### config.mk
export PLATFORM = asap7
export DESIGN_NAME = hazard_ctrl
export DESIGN_NICKNAME = d
export VERILOG_FILES = /design/src/rtl/hazard_ctrl.sv
export SDC_FILE = /design/constraint.sdc
export NUM_CORES = 1
export LEC_CHECK = 0
export CAP_MARGIN = 5
export CORE_MARGIN = 1
export CORE_UTILIZATION = 56
export CORNER = TC
export CTS_CLUSTER_DIAMETER = 50
export DETAILED_ROUTE_END_ITERATION = 7
export DONT_BUFFER_PORTS = 1
export PLACE_DENSITY = 0.81
export SYNTH_ARGS = -nofsm -noshare
export SYNTH_HDL_FRONTEND = slang
export SYNTH_SLANG_ARGS = --single-unit
export TNS_END_PERCENT = 50
### constraint.sdc
# times in ps, capacitances in fF
create_clock -name clk -period 300 [get_ports clk]
set_clock_uncertainty 10 [all_clocks]
set_input_delay 60 -clock clk [delete_from_list [all_inputs] [get_ports clk]]
set_output_delay 60 -clock clk [all_outputs]
set_load 0.5 [all_outputs]
### src/rtl/hazard_ctrl.sv
// ============================================================================
// hazard_ctrl
// ----------------------------------------------------------------------------
// Hazard and forwarding controller for the five-stage MIPS pipeline.
// It keeps a small scoreboard of the instructions in E, M and W.
// From that scoreboard and the decoded register usage of the instruction
// in D it produces:
//   - the D-stage forwarding selects,
//   - the E-stage forwarding selects,
//   - the F/D stall,
//   - the multiply/divide busy interlock.
//
// Ports
//   clk            system clock
//   reset          synchronous, active-high; clears scoreboard and busy counter
//   rs_D, rt_D     source register fields of the D instruction
//   tuse_rs_D/rt_D cycles until operand is needed (0=D, 1=E, 2=M, 3=unused)
//   dst_D          destination register of the D instruction (0 = none)
//   tnew_D         cycles from E entry until the result exists
//   mdu_start_D    0=none, 1=mult-class, 2=div-class
//   mdu_use_D      D instruction touches HI/LO or starts the MDU
//   flush          squashes the E, M and W occupants
//   stall          hold PC and F/D, inject a bubble into E
//   regRD1Forward  D rs select: 0=GRF, 1=EX result, 2=MEM result
//   regRD2Forward  D rt select, same encoding
//   fwdA_E         E rs select: 0=pipeline register, 1=MEM result, 2=WB result
//   fwdB_E         E rt select, same encoding
//   mdu_busy       multiply/divide unit still computing
//
// MULT_CYCLES and DIV_CYCLES must fit the 4-bit busy counter (<= 15).
// ============================================================================
module hazard_ctrl #(
    parameter int MULT_CYCLES = 5,
    parameter int DIV_CYCLES  = 10
) (
    input  logic       clk,
    input  logic       reset,
    input  logic [4:0] rs_D,
    input  logic [4:0] rt_D,
    input  logic [1:0] tuse_rs_D,
    input  logic [1:0] tuse_rt_D,
    input  logic [4:0] dst_D,
    input  logic [1:0] tnew_D,
    input  logic [1:0] mdu_start_D,
    input  logic       mdu_use_D,
    input  logic       flush,
    output logic       stall,
    output logic [1:0] regRD1Forward,
    output logic [1:0] regRD2Forward,
    output logic [1:0] fwdA_E,
    output logic [1:0] fwdB_E,
    output logic       mdu_busy
);

    typedef enum logic [1:0] {
        MDU_NONE = 2'd0,
        MDU_MULT = 2'd1,
        MDU_DIV  = 2'd2
    } mdu_kind_e;

    localparam logic [3:0] MULT_LOAD = 4'(MULT_CYCLES);
    localparam logic [3:0] DIV_LOAD  = 4'(DIV_CYCLES);

    // Scoreboard: E keeps full usage info, M only what later forwarding needs.
    logic [4:0] e_rs;
    logic [4:0] e_rt;
    logic [4:0] e_dst;
    logic [1:0] e_tnew;
    logic [1:0] e_start;
    logic [4:0] m_dst;
    logic [1:0] m_tnew;
    logic [4:0] w_dst;
    logic [3:0] busy_cnt;

    logic rs_hazard;
    logic rt_hazard;
    logic mdu_hazard;

    // D-side select: a result is usable once its remaining tnew reaches 0.
    // E is checked first because it holds the younger writer.
    function automatic logic [1:0] fwd_d_sel(input logic [4:0] src,
                                             input logic [4:0] ed,
                                             input logic [1:0] et,
                                             input logic [4:0] md,
                                             input logic [1:0] mt);
        logic [1:0] sel;
        sel = 2'd0;
        if (src != 5'd0) begin
            if (src == ed && et == 2'd0)
                sel = 2'd1;
            else if (src == md && mt == 2'd0)
                sel = 2'd2;
        end
        return sel;
    endfunction

    // E-side select: W always has its result, M only when its tnew is 0.
    function automatic logic [1:0] fwd_e_sel(input logic [4:0] src,
                                             input logic [4:0] md,
                                             input logic [1:0] mt,
                                             input logic [4:0] wd);
        logic [1:0] sel;
        sel = 2'd0;
        if (src != 5'd0) begin
            if (src == md && mt == 2'd0)
                sel = 2'd1;
            else if (src == wd)
                sel = 2'd2;
        end
        return sel;
    endfunction

    // An operand must wait while a producer still needs more cycles than the
    // consumer can tolerate before reading it.
    function automatic logic data_hazard(input logic [4:0] src,
                                         input logic [1:0] tuse,
                                         input logic [4:0] ed,
                                         input logic [1:0] et,
                                         input logic [4:0] md,
                                         input logic [1:0] mt);
        logic hit;
        hit = 1'b0;
        if (src != 5'd0 && tuse != 2'd3) begin
            if (src == ed && et > tuse)
                hit = 1'b1;
            if (src == md && mt > tuse)
                hit = 1'b1;
        end
        return hit;
    endfunction

    // All outputs are pure functions of the scoreboard and the D inputs.
    always_comb begin
        rs_hazard     = data_hazard(rs_D, tuse_rs_D, e_dst, e_tnew, m_dst, m_tnew);
        rt_hazard     = data_hazard(rt_D, tuse_rt_D, e_dst, e_tnew, m_dst, m_tnew);
        mdu_busy      = (busy_cnt != 4'd0);
        mdu_hazard    = mdu_use_D && ((e_start != MDU_NONE) || mdu_busy);
        stall         = rs_hazard || rt_hazard || mdu_hazard;
        regRD1Forward = fwd_d_sel(rs_D, e_dst, e_tnew, m_dst, m_tnew);
        regRD2Forward = fwd_d_sel(rt_D, e_dst, e_tnew, m_dst, m_tnew);
        fwdA_E        = fwd_e_sel(e_rs, m_dst, m_tnew, w_dst);
        fwdB_E        = fwd_e_sel(e_rt, m_dst, m_tnew, w_dst);
    end

    // Scoreboard advance. Flush wipes every in-flight entry instead of
    // shifting; a stall turns the E slot into a bubble.
    always_ff @(posedge clk) begin
        if (reset || flush) begin
            e_rs    <= 5'd0;
            e_rt    <= 5'd0;
            e_dst   <= 5'd0;
            e_tnew  <= 2'd0;
            e_start <= 2'd0;
            m_dst   <= 5'd0;
            m_tnew  <= 2'd0;
            w_dst   <= 5'd0;
        end else begin
            w_dst  <= m_dst;
            m_dst  <= e_dst;
            m_tnew <= (e_tnew == 2'd0) ? 2'd0 : e_tnew - 2'd1;
            if (stall) begin
                e_rs    <= 5'd0;
                e_rt    <= 5'd0;
                e_dst   <= 5'd0;
                e_tnew  <= 2'd0;
                e_start <= 2'd0;
            end else begin
                e_rs    <= rs_D;
                e_rt    <= rt_D;
                e_dst   <= dst_D;
                e_tnew  <= tnew_D;
                e_start <= mdu_start_D;
            end
        end
    end

    // MDU busy counter. It loads when a start leaves E; a flush squashes that
    // start but lets an operation already in progress count down normally.
    always_ff @(posedge clk) begin
        if (reset) begin
            busy_cnt <= 4'd0;
        end else if (!flush && e_start != MDU_NONE) begin
            busy_cnt <= (e_start == MDU_MULT) ? MULT_LOAD : DIV_LOAD;
        end else if (busy_cnt != 4'd0) begin
            busy_cnt <= busy_cnt - 4'd1;
        end
    end

endmodule
### asap7_excerpts/config.mk
# Some lines of asap7/config.mk
# The design's config.mk overrides what is set with ?=.
export DONT_USE_CELLS          = *x1p*_ASAP7* *xp*_ASAP7*
export DONT_USE_CELLS          += SDF* ICG*
export IO_PLACER_H             ?= M4
export IO_PLACER_V             ?= M5
export PLACE_DENSITY ?= 0.60
export MIN_ROUTING_LAYER       ?= M2
export MIN_CLK_ROUTING_LAYER   ?= M4
export MAX_ROUTING_LAYER       ?= M7
### asap7_excerpts/tech.lef
# Some lines of asap7/lef/asap7_tech_1x_201209.lef
LAYER M1
  TYPE ROUTING ;
  DIRECTION VERTICAL ;
  PITCH 0.036 ;
  WIDTH 0.018 ;
END M1
LAYER M2
  TYPE ROUTING ;
  DIRECTION HORIZONTAL ;
  WIDTH 0.018 ;
  PITCH 0.045 0.036 ;
END M2
LAYER M3
  TYPE ROUTING ;
  DIRECTION VERTICAL ;
  PITCH 0.036 ;
  WIDTH 0.018 ;
END M3
LAYER M4
  TYPE ROUTING ;
  DIRECTION HORIZONTAL ;
  PITCH 0.048 ;
  WIDTH 0.024 ;
END M4
LAYER M5
  TYPE ROUTING ;
  DIRECTION VERTICAL ;
  PITCH 0.048 ;
  WIDTH 0.024 ;
END M5
LAYER M6
  TYPE ROUTING ;
  DIRECTION HORIZONTAL ;
  PITCH 0.064 ;
  WIDTH 0.032 ;
END M6
LAYER M7
  TYPE ROUTING ;
  DIRECTION VERTICAL ;
  PITCH 0.064 ;
  WIDTH 0.032 ;
  TYPE ROUTING ;
  DIRECTION VERTICAL ;
END M7
# Some lines of asap7/lef/asap7sc7p5t_28_R_1x_220121a.lef
SITE asap7sc7p5t
  CLASS CORE ;
  SIZE 0.054 BY 0.270 ;
END asap7sc7p5t
### asap7_excerpts/setRC.tcl
# Some lines of asap7/setRC.tcl
# Resistance in kohm and capacitance in fF, per um of wire. Final timing uses extracted values instead.
set_layer_rc -layer M2 -resistance 4.62311E-02 -capacitance 1.84542E-01
set_layer_rc -layer M3 -resistance 3.63251E-02 -capacitance 1.53955E-01
set_layer_rc -layer M4 -resistance 2.03083E-02 -capacitance 1.89434E-01
set_layer_rc -layer M5 -resistance 1.93005E-02 -capacitance 1.71593E-01
set_layer_rc -layer M6 -resistance 1.18619E-02 -capacitance 1.76146E-01
set_layer_rc -layer M7 -resistance 1.25311E-02 -capacitance 1.47030E-01
set_wire_rc -signal -resistance 3.23151E-02 -capacitance 1.73323E-01
set_wire_rc -clock -resistance 5.13971E-02 -capacitance 1.44549E-01
### asap7_excerpts/cells.lib
/* Parts of the Liberty data used for synthesis and timing (excerpt, values as in the source). It
   holds, for a selection of cell families, the type with the most instances after synthesis of the
   first run. It also covers part of the worst setup path after synthesis of the first run. Some of
   that path's arcs have their delay table, with only the index points near the path's slews and
   loads. Where several tables fit an arc's edges, the slowest sets its delay; tables that set no
   delay on this path are left out. Further tables are examples, with their first few index points
   only. Units and nominal conditions, the same in each file, are given once. Everything else is
   left out. */
/* asap7/lib/NLDM/asap7sc7p5t_AO_RVT_TT_nldm_211120.lib.gz */
library (asap7sc7p5t_AO_RVT_TT_nldm_211120) {
  delay_model : table_lookup;
  capacitive_load_unit (1,ff);
  leakage_power_unit : "1pW";
  time_unit : "1ps";
  voltage_unit : "1V";
  input_threshold_pct_fall : 50;
  input_threshold_pct_rise : 50;
  nom_temperature : 25;
  nom_voltage : 0.7;
  output_threshold_pct_fall : 50;
  output_threshold_pct_rise : 50;
  slew_lower_threshold_pct_fall : 10;
  slew_lower_threshold_pct_rise : 10;
  slew_upper_threshold_pct_fall : 90;
  slew_upper_threshold_pct_rise : 90;
  operating_conditions (PVT_0P7V_25C) {
    process : 1;
    temperature : 25;
    voltage : 0.7;
  }
  lu_table_template (delay_template_7x7_x1) {
    variable_1 : input_net_transition;
    variable_2 : total_output_net_capacitance;
  }
  cell (AOI221x1_ASAP7_75t_R) {
    area : 0.20412;
    pin (Y) {
      direction : output;
      function : "(!A1 * !B1 * !C) + (!A1 * !B2 * !C) + (!A2 * !B1 * !C) + (!A2 * !B2 * !C)";
      timing () {
        related_pin : "A1";
        timing_sense : negative_unate;
        timing_type : combinational;
        when : "(A2 * !B1 * !B2 * !C)";
        cell_fall (delay_template_7x7_x1) {
          index_1 ("10, 20, 40, 80");
          index_2 ("0.72, 1.44, 2.88");
          values ( \
            "17.1005, 21.5044, 30.0227", \
            "20.3546, 24.7628, 33.1673", \
            "26.6016, 31.3667, 39.5919", \
            "35.3444, 41.7228, 52.3005" \
          );
        }
      }
    }
    pin (A1) {
      direction : input;
      capacitance : 0.882277;
    }
    pin (A2) {
      direction : input;
      capacitance : 0.835462;
    }
    pin (B1) {
      direction : input;
      capacitance : 0.88196;
    }
    pin (B2) {
      direction : input;
      capacitance : 0.841105;
    }
    pin (C) {
      direction : input;
      capacitance : 0.869254;
    }
  }
}
/* asap7/lib/NLDM/asap7sc7p5t_INVBUF_RVT_TT_nldm_220122.lib.gz */
library (asap7sc7p5t_INVBUF_RVT_TT_nldm_211120) {
  cell (INVx1_ASAP7_75t_R) {
    area : 0.04374;
    leakage_power () {
      value : 51.1588;
    }
    pin (Y) {
      direction : output;
      function : "!A";
    }
    pin (A) {
      direction : input;
      capacitance : 0.619928;
    }
  }
}
/* asap7/lib/NLDM/asap7sc7p5t_SEQ_RVT_TT_nldm_220123.lib */
library (asap7sc7p5t_SEQ_RVT_TT_nldm_220123) {
  power_lut_template (passive_power_template_7x1) {
    variable_1 : input_transition_time;
  }
  cell (DFFHQNx1_ASAP7_75t_R) {
    area : 0.2916;
    leakage_power () {
      value : 229.737;
    }
    pin (QN) {
      direction : output;
      function : "IQN";
    }
    pin (CLK) {
      direction : input;
      capacitance : 0.474736;
      internal_power () {
        when : "(!D * !QN)";
        fall_power (passive_power_template_7x1) {
          index_1 ("5, 10, 20");
          values ( \
            "0.573837, 0.570405, 0.564506" \
          );
        }
      }
    }
    pin (D) {
      direction : input;
      capacitance : 0.558822;
    }
    ff (IQN,IQNN) {
      clocked_on : "CLK";
      next_state : "!D";
    }
  }
}
/* asap7/lib/NLDM/asap7sc7p5t_SIMPLE_RVT_TT_nldm_211120.lib.gz */
library (asap7sc7p5t_SIMPLE_RVT_TT_nldm_211120) {
  lu_table_template (delay_template_7x7_x1) {
    variable_1 : input_net_transition;
    variable_2 : total_output_net_capacitance;
  }
  cell (AND5x1_ASAP7_75t_R) {
    area : 0.11664;
    leakage_power () {
      value : 82.2591;
    }
    pin (Y) {
      direction : output;
      function : "(A * B * C * D * E)";
      timing () {
        related_pin : "E";
        timing_sense : positive_unate;
        timing_type : combinational;
        cell_rise (delay_template_7x7_x1) {
          index_1 ("5, 10, 20");
          index_2 ("5.76, 11.52");
          values ( \
            "60.6385, 84.1885", \
            "61.6169, 85.1596", \
            "63.2084, 86.7433" \
          );
        }
      }
    }
    pin (A) {
      direction : input;
      capacitance : 0.515454;
    }
    pin (B) {
      direction : input;
      capacitance : 0.467662;
    }
    pin (C) {
      direction : input;
      capacitance : 0.466734;
    }
    pin (D) {
      direction : input;
      capacitance : 0.468173;
    }
    pin (E) {
      direction : input;
      capacitance : 0.505024;
    }
  }
  cell (NAND3x1_ASAP7_75t_R) {
    area : 0.16038;
    pin (Y) {
      direction : output;
      function : "(!A) + (!B) + (!C)";
      timing () {
        related_pin : "A";
        timing_sense : negative_unate;
        timing_type : combinational;
        cell_rise (delay_template_7x7_x1) {
          index_1 ("5, 10, 20");
          index_2 ("0.72, 1.44");
          values ( \
            "9.71966, 12.912", \
            "11.3583, 14.5689", \
            "14.7133, 18.0417" \
          );
        }
      }
    }
    pin (A) {
      direction : input;
      capacitance : 1.29358;
    }
    pin (B) {
      direction : input;
      capacitance : 1.26033;
    }
    pin (C) {
      direction : input;
      capacitance : 1.208;
    }
  }
  cell (NOR2x1_ASAP7_75t_R) {
    area : 0.08748;
    leakage_power () {
      value : 82.0628;
    }
    pin (Y) {
      direction : output;
      function : "(!A * !B)";
    }
    pin (A) {
      direction : input;
      capacitance : 1.00136;
    }
    pin (B) {
      direction : input;
      capacitance : 1.01718;
    }
  }
  cell (XOR2x2_ASAP7_75t_R) {
    area : 0.16038;
    leakage_power () {
      value : 239.295;
    }
    pin (Y) {
      direction : output;
      function : "(A * !B) + (!A * B)";
      timing () {
        related_pin : "A";
        timing_sense : negative_unate;
        timing_type : combinational;
        when : "B";
        cell_rise (delay_template_7x7_x1) {
          index_1 ("20, 40");
          index_2 ("1.44, 2.88, 5.76");
          values ( \
            "37.0541, 40.8184, 47.3287", \
            "42.2355, 46.0374, 52.5525" \
          );
        }
      }
    }
    pin (A) {
      direction : input;
      capacitance : 0.920837;
    }
    pin (B) {
      direction : input;
      capacitance : 0.972031;
    }
  }
}
== Use of the excerpt's cells after synthesis of the first run ==
{| class="wikitable"
|+ Instances and area
! cell !! number !! total area (µm²)
|-
| DFFHQNx1 || 35 || 10.206
|-
| XOR2x2 || 26 || 4.170
|-
| INVx1 || 16 || 0.700
|-
| AND5x1 || 15 || 1.750
|-
| NOR2x1 || 13 || 1.137
|-
| NAND3x1 || 2 || 0.321
|-
| AOI221x1 || 1 || 0.204
|-
| other types (21) || 84 || 10.964
|-
| total || 192 || 29.452
|}

== Worst setup path after synthesis of the first run, arc by arc ==
No wires, ideal clock.

* Kind: register -> output
* Launch clock arrival: 0.0 ps

{| class="wikitable"
|+ Arcs
! cell !! pins !! edge in and out !! slew at the input (ps) !! output load (fF) !! arc delay (ps) !! output arrival (ps)
|-
| DFFHQNx1 || CLK to QN || rise to fall || 0.0 || 2.84 || 57.0 || 57.0
|-
| XOR2x2 || A to Y || fall to rise || 34.7 || 0.51 || 38.4 || 95.4
|-
| AND5x1 || E to Y || rise to rise || 9.1 || 2.41 || 47.7 || 143.1
|-
| AOI221x1 || A1 to Y || rise to fall || 30.9 || 2.41 || 33.9 || 177.1
|-
| BUFx6f || A to Y || fall to fall || 45.7 || 9.53 || 33.4 || 210.4
|-
| NAND3x1 || A to Y || fall to rise || 16.6 || 0.50 || 12.6 || 223.0
|}

* Data arrival time: 223.0 ps
* Required time: 230.0 ps
* Path slack: 7.0 ps

==> results.ini, run 1 <==
[placement]
gp_congestion = 0.607
port_buffers = 0
dpl_cell_area_um2 = 31.2
hpwl_um = 436

[clocking]
cts_root_buf = BUFx2
path_clk_slew_ps = 34
cts_tree = built
cts_sinks = 35
cts_made_buffers = 5
cts_max_level = 2
clk_path_buf_depth = 2
clock_latency_ps = 53

[worst_setup_path]
path_cells = BUFx6f, XOR2x2, AO221x1, OR4x1, AND4x1
critPathSlowestCell = DFFHQNx2
worst_ep_arrival_time_ps = 266
startpoint_type = flop
cp_max_fo = 4
critPathRequiredTime_ps = 230
end_kind = output pin
slowest_delay_ps = 71
criticalPathCategory = reg -> out

[timing]
maxSlewHeadroom_pct = 78.8
hold_viol = 0
rsz0062_at_grt = true
worst_slew_pin_slew_ps = 67.9
min_period_ps = 336
finalSetupViolCount = 9
max_freq_mhz = 2970
fin_crit_sh_pct = 112
slew_violations = 0
worst_slack_ps = -36.4

[floorplan]
die_w_um = 9.25
die-height_um = 9.25
die_area_um2 = 85.6
rows = 26
ios = 37
core_area_um2 = 50.4
start_util_pct = 58.4

[synth]
ys_ff_latch = 35
synth_fp_nets = 219
synth_area_um2 = 29.5
synth-main-ff-cell = DFFHQNx1
postSynthAreaPerCell_um2 = 0.153
synth_cells = 192
synth_cell_types = 28
seq_area_frac_synth_pct = 34.7
postSynth.asyncResetShare_pct = 0
ys_warn_count = 1

[routing]
drt-initial-drc-count = 38
viasPerCell = 7.15
routedWlPerCell_um = 2.15
wl_m3_um = 320
wl_m4_um = 57
ant_nets = 0
drt_wl_total_um = 603
drt-m2-wl_um = 195
drcViolationCount = 0
drtPass1Iterations = 3
dr_total_vias = 2001

[grt]
overflow = 0
grt_usage_pct = 8.66
grt_pass1_vias = 1923
grt_max_degree = 23
grt_pass1_wl_um = 938

[final_layout]
antenna_cells = 0
post-route-util_pct = 68.5
final_cell_mix = 34 x DFFHQNx1, 27 x BUFx2, 26 x XOR2x2
nNetsFinal = 254
layout-drive-gt1-share_pct = 48.2
n_fill_cell = 216
final_common_cell = DFFHQNx1
design_area_um2 = 34.6
synthToLayoutAreaGrowth_pct = 17.3

[power]
p_per_area_nw_per_um2 = 11300
p_leak_nw = 28.9
total_power_uw = 390
ir_drop_uv = 3080

[run_status]
violations = negative setup slack
outcome = finished with violations

[run]
drv_cap = 0

[hold_path]
hold_class = in -> reg

[worst paths after layout]
kind | start | end | slack, ps | depth (start not counted)
max | m_dst[2] | fwdB_E[1] | -36 | 5
max reg2reg | e_dst[3] | e_rt[1] | 12 | 6
min | reset | busy_cnt[1] | 7 | 2
min reg2reg | e_dst[0] | m_dst[0] | 49 | 1
[Yosys cell counts (4+ instances only)]
master	number	area [um2]
AND2x2	5	0.437
XNOR2x2	10	1.60
AND5x1	15	1.75
XOR2x2	26	4.17
AND5x2	10	2.92
NOR2x1	13	1.14
DFFHQNx1	35	10.2
OR3x1	4	0.350
AND4x1	8	0.816
INVx1	16	0.700
AND3x1	7	0.612
NAND2x1	5	0.437
OR2x2	4	0.350
BUFx2	7	0.510
AOI21x1	4	0.467
[timing repair]
action                     CTS  global route
setup endpoints to repair    9             9
setup buffers                6             1
hold endpoints to repair    22             0
pin swaps                    8             3
resized for setup            3             2
hold buffers                20             0
[worst max-delay path: cells and delay by family, from the launching register on]
family | cells | cell delay (ps)
buf+inv | 1 | 25
simple gates | 2 | 60
flops | 1 | 71
compound gates | 1 | 31
xor+xnor | 1 | 26
[cells by family (layout without fill, tap and decap cells)]
kind of cell,after synthesis,after routing,share of synthesized area (%)
compound gates,17,17,7.43
fa+ha+maj,1,1,0.446
xor+xnor,36,36,19.6
flops,35,35,34.7
buf+inv,26,62,5.40
simple gates,77,77,32.5
[per-layer routing]
metal / share of wire, % / vias to the layer above / track usage [%]
M1: - / 764 / -
M2: 32 / 1051 / 16.2
M3: 53 / 151 / 19.3
M4: 9.5 / 35 / 3.31
M5: 5.0 / 0 / 3.01
M6: 0 / 0 / 0
M7: 0 / - / 0
[sequential cells by signal (all words and copies together) (netlist names)]
signal,count
e_dst,5
w_dst,5
busy_cnt,4
m_tnew,2
m_dst,5
e_tnew,2
e_rs,5
e_start,2
e_rt,5
[report_power, final]
part           total (mW)  internal (mW)  switching, mW  leakage [nW]
Combinational       0.136         0.0763         0.0594          20.4
Sequential          0.172          0.158         0.0134          7.81
Clock              0.0823         0.0373         0.0450         0.784
[through the flow]
| step | std cells | worst slack (ps) | TNS, ps | hold slack [ps] |
|---|---|---|---|---|
| 3_5_place_dp | 245 | 5.97 | 0 | 45.5 |
| 2_1_floorplan | 192 | 6.98 | 0 | 44.7 |
| 3_3_place_gp | 245 | 7.31 | 0 | 45.3 |
| 6_report | 280 | -36.4 | -245 | 7.35 |
| 4_1_cts | 279 | -36.1 | -240 | 7.21 |
| 5_1_grt | 280 | -43.3 | -303 | 4.65 |
[cell type report]
type | instances | area (um2) | share of cell area (%)
Tap cell | 52 | 1.52 | 4.39
Multi-Input combinational cell | 131 | 18.1 | 52.3
Sequential cell | 35 | 10.2 | 29.6
Clock buffer | 8 | 0.714 | 2.07
Inverter | 16 | 0.700 | 2.03
Timing Repair Buffer | 38 | 3.32 | 9.62
(Power assumes the default switching activity.)
==> run 2, diff against run 1 <==
CORE_UTILIZATION = 50   (was 56)
PLACE_DENSITY = 0.74   (was 0.81)
==> run 2 against run 1 <==
  * The run still ends with negative setup slack unresolved
  * Clock-buffer cell count is 1 lower
  * Non-clock buffer count is 7 higher
  * Utilization is 7.4 points lower
  * Register-to-register slack worse by 12 ps
  * Total power is 3.1% higher
  * First-iteration DRC count is 37% lower
  * Sequential share of layout area is 0.54 points lower
  * Flip-flop and latch count stayed put
  * Cell area is 1.9% higher
==> results.ini, run 2 (synthesized netlist as in run 1, its figures left out) <==
[worst_setup_path]
cp_max_fo = 3  ; -1
startpoint_type = flop
cp_top_family = flip-flops
r2r_slack_ps = 0.3  ; -12 ps
slowest_delay_ps = 68  ; -3 ps
critPathSlowestCell = DFFHQNx1
worst-path-buf-inv = 1  ; unchanged
critPathRequiredTime_ps = 230  ; about the same
end_kind = output pin
worst_ep_arrival_time_ps = 272  ; +6 ps
criticalPathCategory = reg -> out
path_cells = XOR2x2, AND5x2, AOI221x1, BUFx6f, NAND3x1

[timing]
worst_slack_ps = -42.0  ; -5.60 ps
worst_slew_pin_slew_ps = 97.8  ; +29.9 ps
maxSlewHeadroom_pct = 69.4  ; -9.4 points
max_freq_mhz = 2920  ; -1.6%
fin_crit_sh_pct = 114  ; +1.9 points
hold_viol = 0  ; unchanged
finalSetupViolCount = 9  ; unchanged
min_period_ps = 342  ; +5.60 ps
rsz0062_at_grt = true
whs_ps = 5.91  ; -1.44 ps
slew_violations = 0  ; unchanged

[placement]
hpwl_um = 441  ; +1.0%
port_buffers = 0  ; unchanged
gp_congestion = 0.531  ; -13%
dpl_worst_slack_ps = -0.461  ; -6.43 ps

[final_layout]
antenna_cells = 0  ; unchanged
n_fill_cell = 259  ; +20%
synthToLayoutAreaGrowth_pct = 19.5
seqCellArea_um2 = 10.2  ; unchanged
final_common_cell = DFFHQNx1
multiInputGateArea_um2 = 18.0  ; -0.40%
final_cell_mix = 34 x DFFHQNx1, 26 x XOR2x2, 25 x BUFx2
nNetsFinal = 261  ; +2.8%
layout-drive-gt1-share_pct = 48.9  ; +0.69 points

[routing]
drt_wl_total_um = 580  ; -3.8%
viasPerCell = 6.80  ; -4.9%
drcViolationCount = 0  ; unchanged
drt-initial-drc-count = 24  ; -37%
ant_nets = 0  ; unchanged
routedWlPerCell_um = 1.99  ; -7.5%
dr_total_vias = 1978  ; -1.1%
drtPass1Iterations = 3  ; unchanged

[floorplan]
start_util_pct = 51.2  ; -7.2 points
rows = 28  ; +7.7%
die_w_um = 9.67  ; +4.6%
die-height_um = 9.67  ; +4.6%
die_area_um2 = 93.6  ; +9.3%
ios = 37  ; unchanged
core_area_um2 = 57.6  ; +14%

[hold_path]
hold_class = in -> reg

[clocking]
cts_tree = built
clk_path_buf_depth = 2  ; unchanged
cts_made_buffers = 5  ; unchanged
path_clk_slew_ps = 34  ; about the same
clock_latency_ps = 53  ; about the same
cts_max_level = 2  ; unchanged
cts_root_buf = BUFx2
cts_sinks = 35  ; unchanged

[grt]
grt_pass1_wl_um = 898  ; -4.3%
grt_max_degree = 15  ; -35%
grt_pass1_vias = 1953  ; +1.6%
grt_usage_pct = 8.12  ; -0.55 points
overflow = 0  ; unchanged

[power]
p_leak_nw = 29.6  ; +2.2%
ir_drop_uv = 2410  ; -22%
p_per_area_nw_per_um2 = 11400  ; +1.3%

[run]
drv_cap = 0  ; unchanged

[run_status]
outcome = finished with violations
violations = negative setup slack

-- run 2: repair_timing --
item,4_1_cts,5_1_grt
pin swaps,4,3
hold buffers,20,0
setup buffers,6,3
resized for setup,2,1
setup endpoints to repair,9,15
hold endpoints to repair,23,0
-- run 2: final timing paths --
kind | cells after the start | to | start
setup / recovery | 5 | stall | e_dst[4]
hold / removal | 2 | busy_cnt[3] | reset
setup reg to reg | 7 | e_dst[2] | e_tnew[1]
hold reg to reg | 2 | busy_cnt[3] | busy_cnt[3]
-- run 2: power by group --
group | switching [mW] | internal [mW] | total, mW | leakage [nW]
combinational | 0.0596 | 0.0849 | 0.145 | 20.9
sequential | 0.0136 | 0.158 | 0.172 | 7.81
clock | 0.0473 | 0.0382 | 0.0855 | 0.861
-- run 2: per-layer routing --
layer | global-route usage (%) | wire (um)
M5 | 3.52 | 27
M2 | 14.5 | 184
M4 | 3.15 | 58
M3 | 18.1 | 310
M7 | 0 | 0
M6 | 0 | 0
-- run 2: final cells by class --
class	instances	area share, %
sequential	35	29.0
tap	56	4.64
clock buffer	7	1.95
clock inverter	1	0.207
multi-input combinational	131	51.2
inverter	16	1.99
timing repair buffer	45	11.0
-- run 2: metrics by stage --
stage	util (%)	std cells	power [mW]	setup TNS, ps	area [um2]
after floorplan	-	192	0.287	0	29.5
after global placement	55.3	254	0.303	0	31.8
after detailed placement	55.3	254	0.307	-1.90	31.8
after CTS	60.7	288	0.399	-280	34.9
after global routing	61.1	291	0.412	-347	35.2
final	61.1	291	0.402	-262	35.2
==> run 3, diff against run 2 <==
clock period = 292 ps   (was 300 ps; I/O delays follow)
==> run 3 against run 2 <==
  * The run still ends with negative setup slack unresolved
  * Clock power increased by 78%
  * Global-route usage about the same
  * Sequential share of layout area decreased by 0.77 points
  * Setup slack got worse by 8.0 ps
  * Highest routed layer unchanged
  * Die area unchanged
  * First-iteration DRC count increased by 17%
==> results.ini, run 3 (synthesized netlist as in run 1, its figures left out) <==
[timing]
fin_setup_tns_ps = -340  ; -77.4 ps
fin_crit_sh_pct = 117
hold_viol = 0  ; unchanged
max_freq_mhz = 2920
slew_violations = 0  ; unchanged
rsz0062_at_grt = true
finalSetupViolCount = 9  ; unchanged
min_period_ps = 342
worst_slew_pin_slew_ps = 61.5  ; -36.3 ps
worst_slack_ps = -50.0  ; -8.01 ps
maxSlewHeadroom_pct = 80.8  ; +11 points

[run_status]
violations = negative setup slack
outcome = finished with violations

[clocking]
clk_path_buf_depth = 2  ; unchanged
cts_made_buffers = 5  ; unchanged
path_clk_slew_ps = 37  ; +4 ps
cts_max_level = 2  ; unchanged
cts_root_buf = BUFx2
clock_latency_ps = 54  ; about the same
cts_tree = built
cts_sinks = 35  ; unchanged

[final_layout]
post-route-util_pct = 62.8  ; +1.7 points
nNetsFinal = 263  ; +0.77%
fin_cells = 293  ; +0.69%
seqCellArea_um2 = 10.2  ; unchanged
antenna_cells = 0  ; unchanged
final_common_cell = DFFHQNx1
final_cell_mix = 34 x DFFHQNx1, 26 x XOR2x2, 26 x BUFx2
n_fill_cell = 254  ; -1.9%
layout-drive-gt1-share_pct = 50.2  ; +1.3 points
synthToLayoutAreaGrowth_pct = 22.8
multiInputGateArea_um2 = 18.2  ; +0.97%

[grt]
grt_max_degree = 23  ; +8
grt_pass1_wl_um = 909  ; +1.2%
grt_usage_pct = 8.09  ; -0.030 points
overflow = 0  ; unchanged
grt_pass1_vias = 1961  ; +0.41%

[floorplan]
die-height_um = 9.67  ; unchanged
die_w_um = 9.67  ; unchanged
die_area_um2 = 93.6  ; unchanged
start_util_pct = 51.2  ; unchanged
core_area_um2 = 57.6  ; unchanged
rows = 28  ; unchanged
ios = 37  ; unchanged

[routing]
routedWlPerCell_um = 1.99  ; about the same
ant_nets = 0  ; unchanged
drtPass1Iterations = 3  ; unchanged
dr_total_vias = 1941  ; -1.9%
drcViolationCount = 0  ; unchanged
drt_wl_total_um = 584  ; +0.69%
viasPerCell = 6.62  ; -2.5%
drt-initial-drc-count = 28  ; +17%

[placement]
port_buffers = 0  ; unchanged
gp_congestion = 0.553  ; +4.2%
hpwl_um = 438  ; -0.61%
dp_cells = 252  ; -0.79%

[worst_setup_path]
reg2reg_depth = 6  ; -1
worst_ep_arrival_time_ps = 274  ; +2 ps
critPathSlowestCell = DFFHQNx1
path_cells = XOR2x2, AND5x2, AOI221x1, BUFx6f, NAND3x1
criticalPathCategory = reg -> out
startpoint_type = flop
end_kind = output pin
cp_max_fo = 3  ; unchanged
r2r_slack_ps = 7  ; +7 ps
slowest_delay_ps = 68  ; about the same
critPathRequiredTime_ps = 224  ; -6 ps

[power]
ir_drop_uv = 3200  ; +33%
p_per_area_nw_per_um2 = 13100  ; +14%
p_leak_nw = 31.4  ; +6.1%
total_power_uw = 472  ; +17%

[hold_path]
hold_path_depth = 2  ; unchanged
hold_class = in -> reg

[run]
drv_cap = 0  ; unchanged

## run 3: report_power, final
part           total (mW)  switching, mW  leakage [nW]  internal (mW)
Sequential          0.176         0.0135          7.81          0.162
Clock               0.152         0.0522          2.08         0.0994
Combinational       0.145         0.0619          21.5         0.0827
Total               0.472          0.128          31.4          0.345
## run 3: worst max-delay path, delay by kind of cell, from the launching register on
family	cells	cell delay, ps
DFF	1	68
buffers and inverters	1	27
xor gates and xnor gates	1	41
and+or+nand+nor	2	56
AOI/OAI and AO/OA	1	27
## run 3: area by class of cell
| class | instances | area share (%) |
|---|---|---|
| Multi-Input combinational cell | 131 | 50.3 |
| Sequential cell | 35 | 28.3 |
| Timing Repair Buffer | 47 | 11.0 |
| Tap cell | 56 | 4.52 |
| Clock buffer | 8 | 3.99 |
| Inverter | 16 | 1.94 |
## run 3: repair_timing
action | 4_1_cts | 5_1_grt
pin swaps | 6 | 6
hold buffers | 20 | 0
gates resized for setup | 3 | 3
endpoints found under the setup margin | 9 | 9
gates cloned | 1 | 0
endpoints found under the hold margin | 23 | 0
setup buffers | 7 | 5
## run 3: layer usage
metal / track usage (%) / wire, um / vias up
M7: 0 / 0 / -
M6: 0 / 0 / 0
M5: 3.01 / 27 / 0
M4: 3.38 / 54 / 29
M3: 18.8 / 320 / 120
M2: 13.8 / 181 / 1010
M1: - / - / 782
## run 3: per-stage QoR
stage               hold slack, ps  area [um2]  setup WS (ps)
finish                        2.50        36.2          -50.0
global route                 0.512        36.2          -58.0
CTS                           1.40        35.5          -47.8
detailed placement            43.8        31.5          0.516
global placement              43.8        31.5           3.13
floorplan                     43.1        29.5          0.582
## run 3: final timing paths
kind,from,end
setup / recovery,e_dst[2],stall
hold / removal,reset,busy_cnt[3]
setup reg to reg,busy_cnt[1],e_dst[3]
hold reg to reg,e_dst[3],m_dst[3]
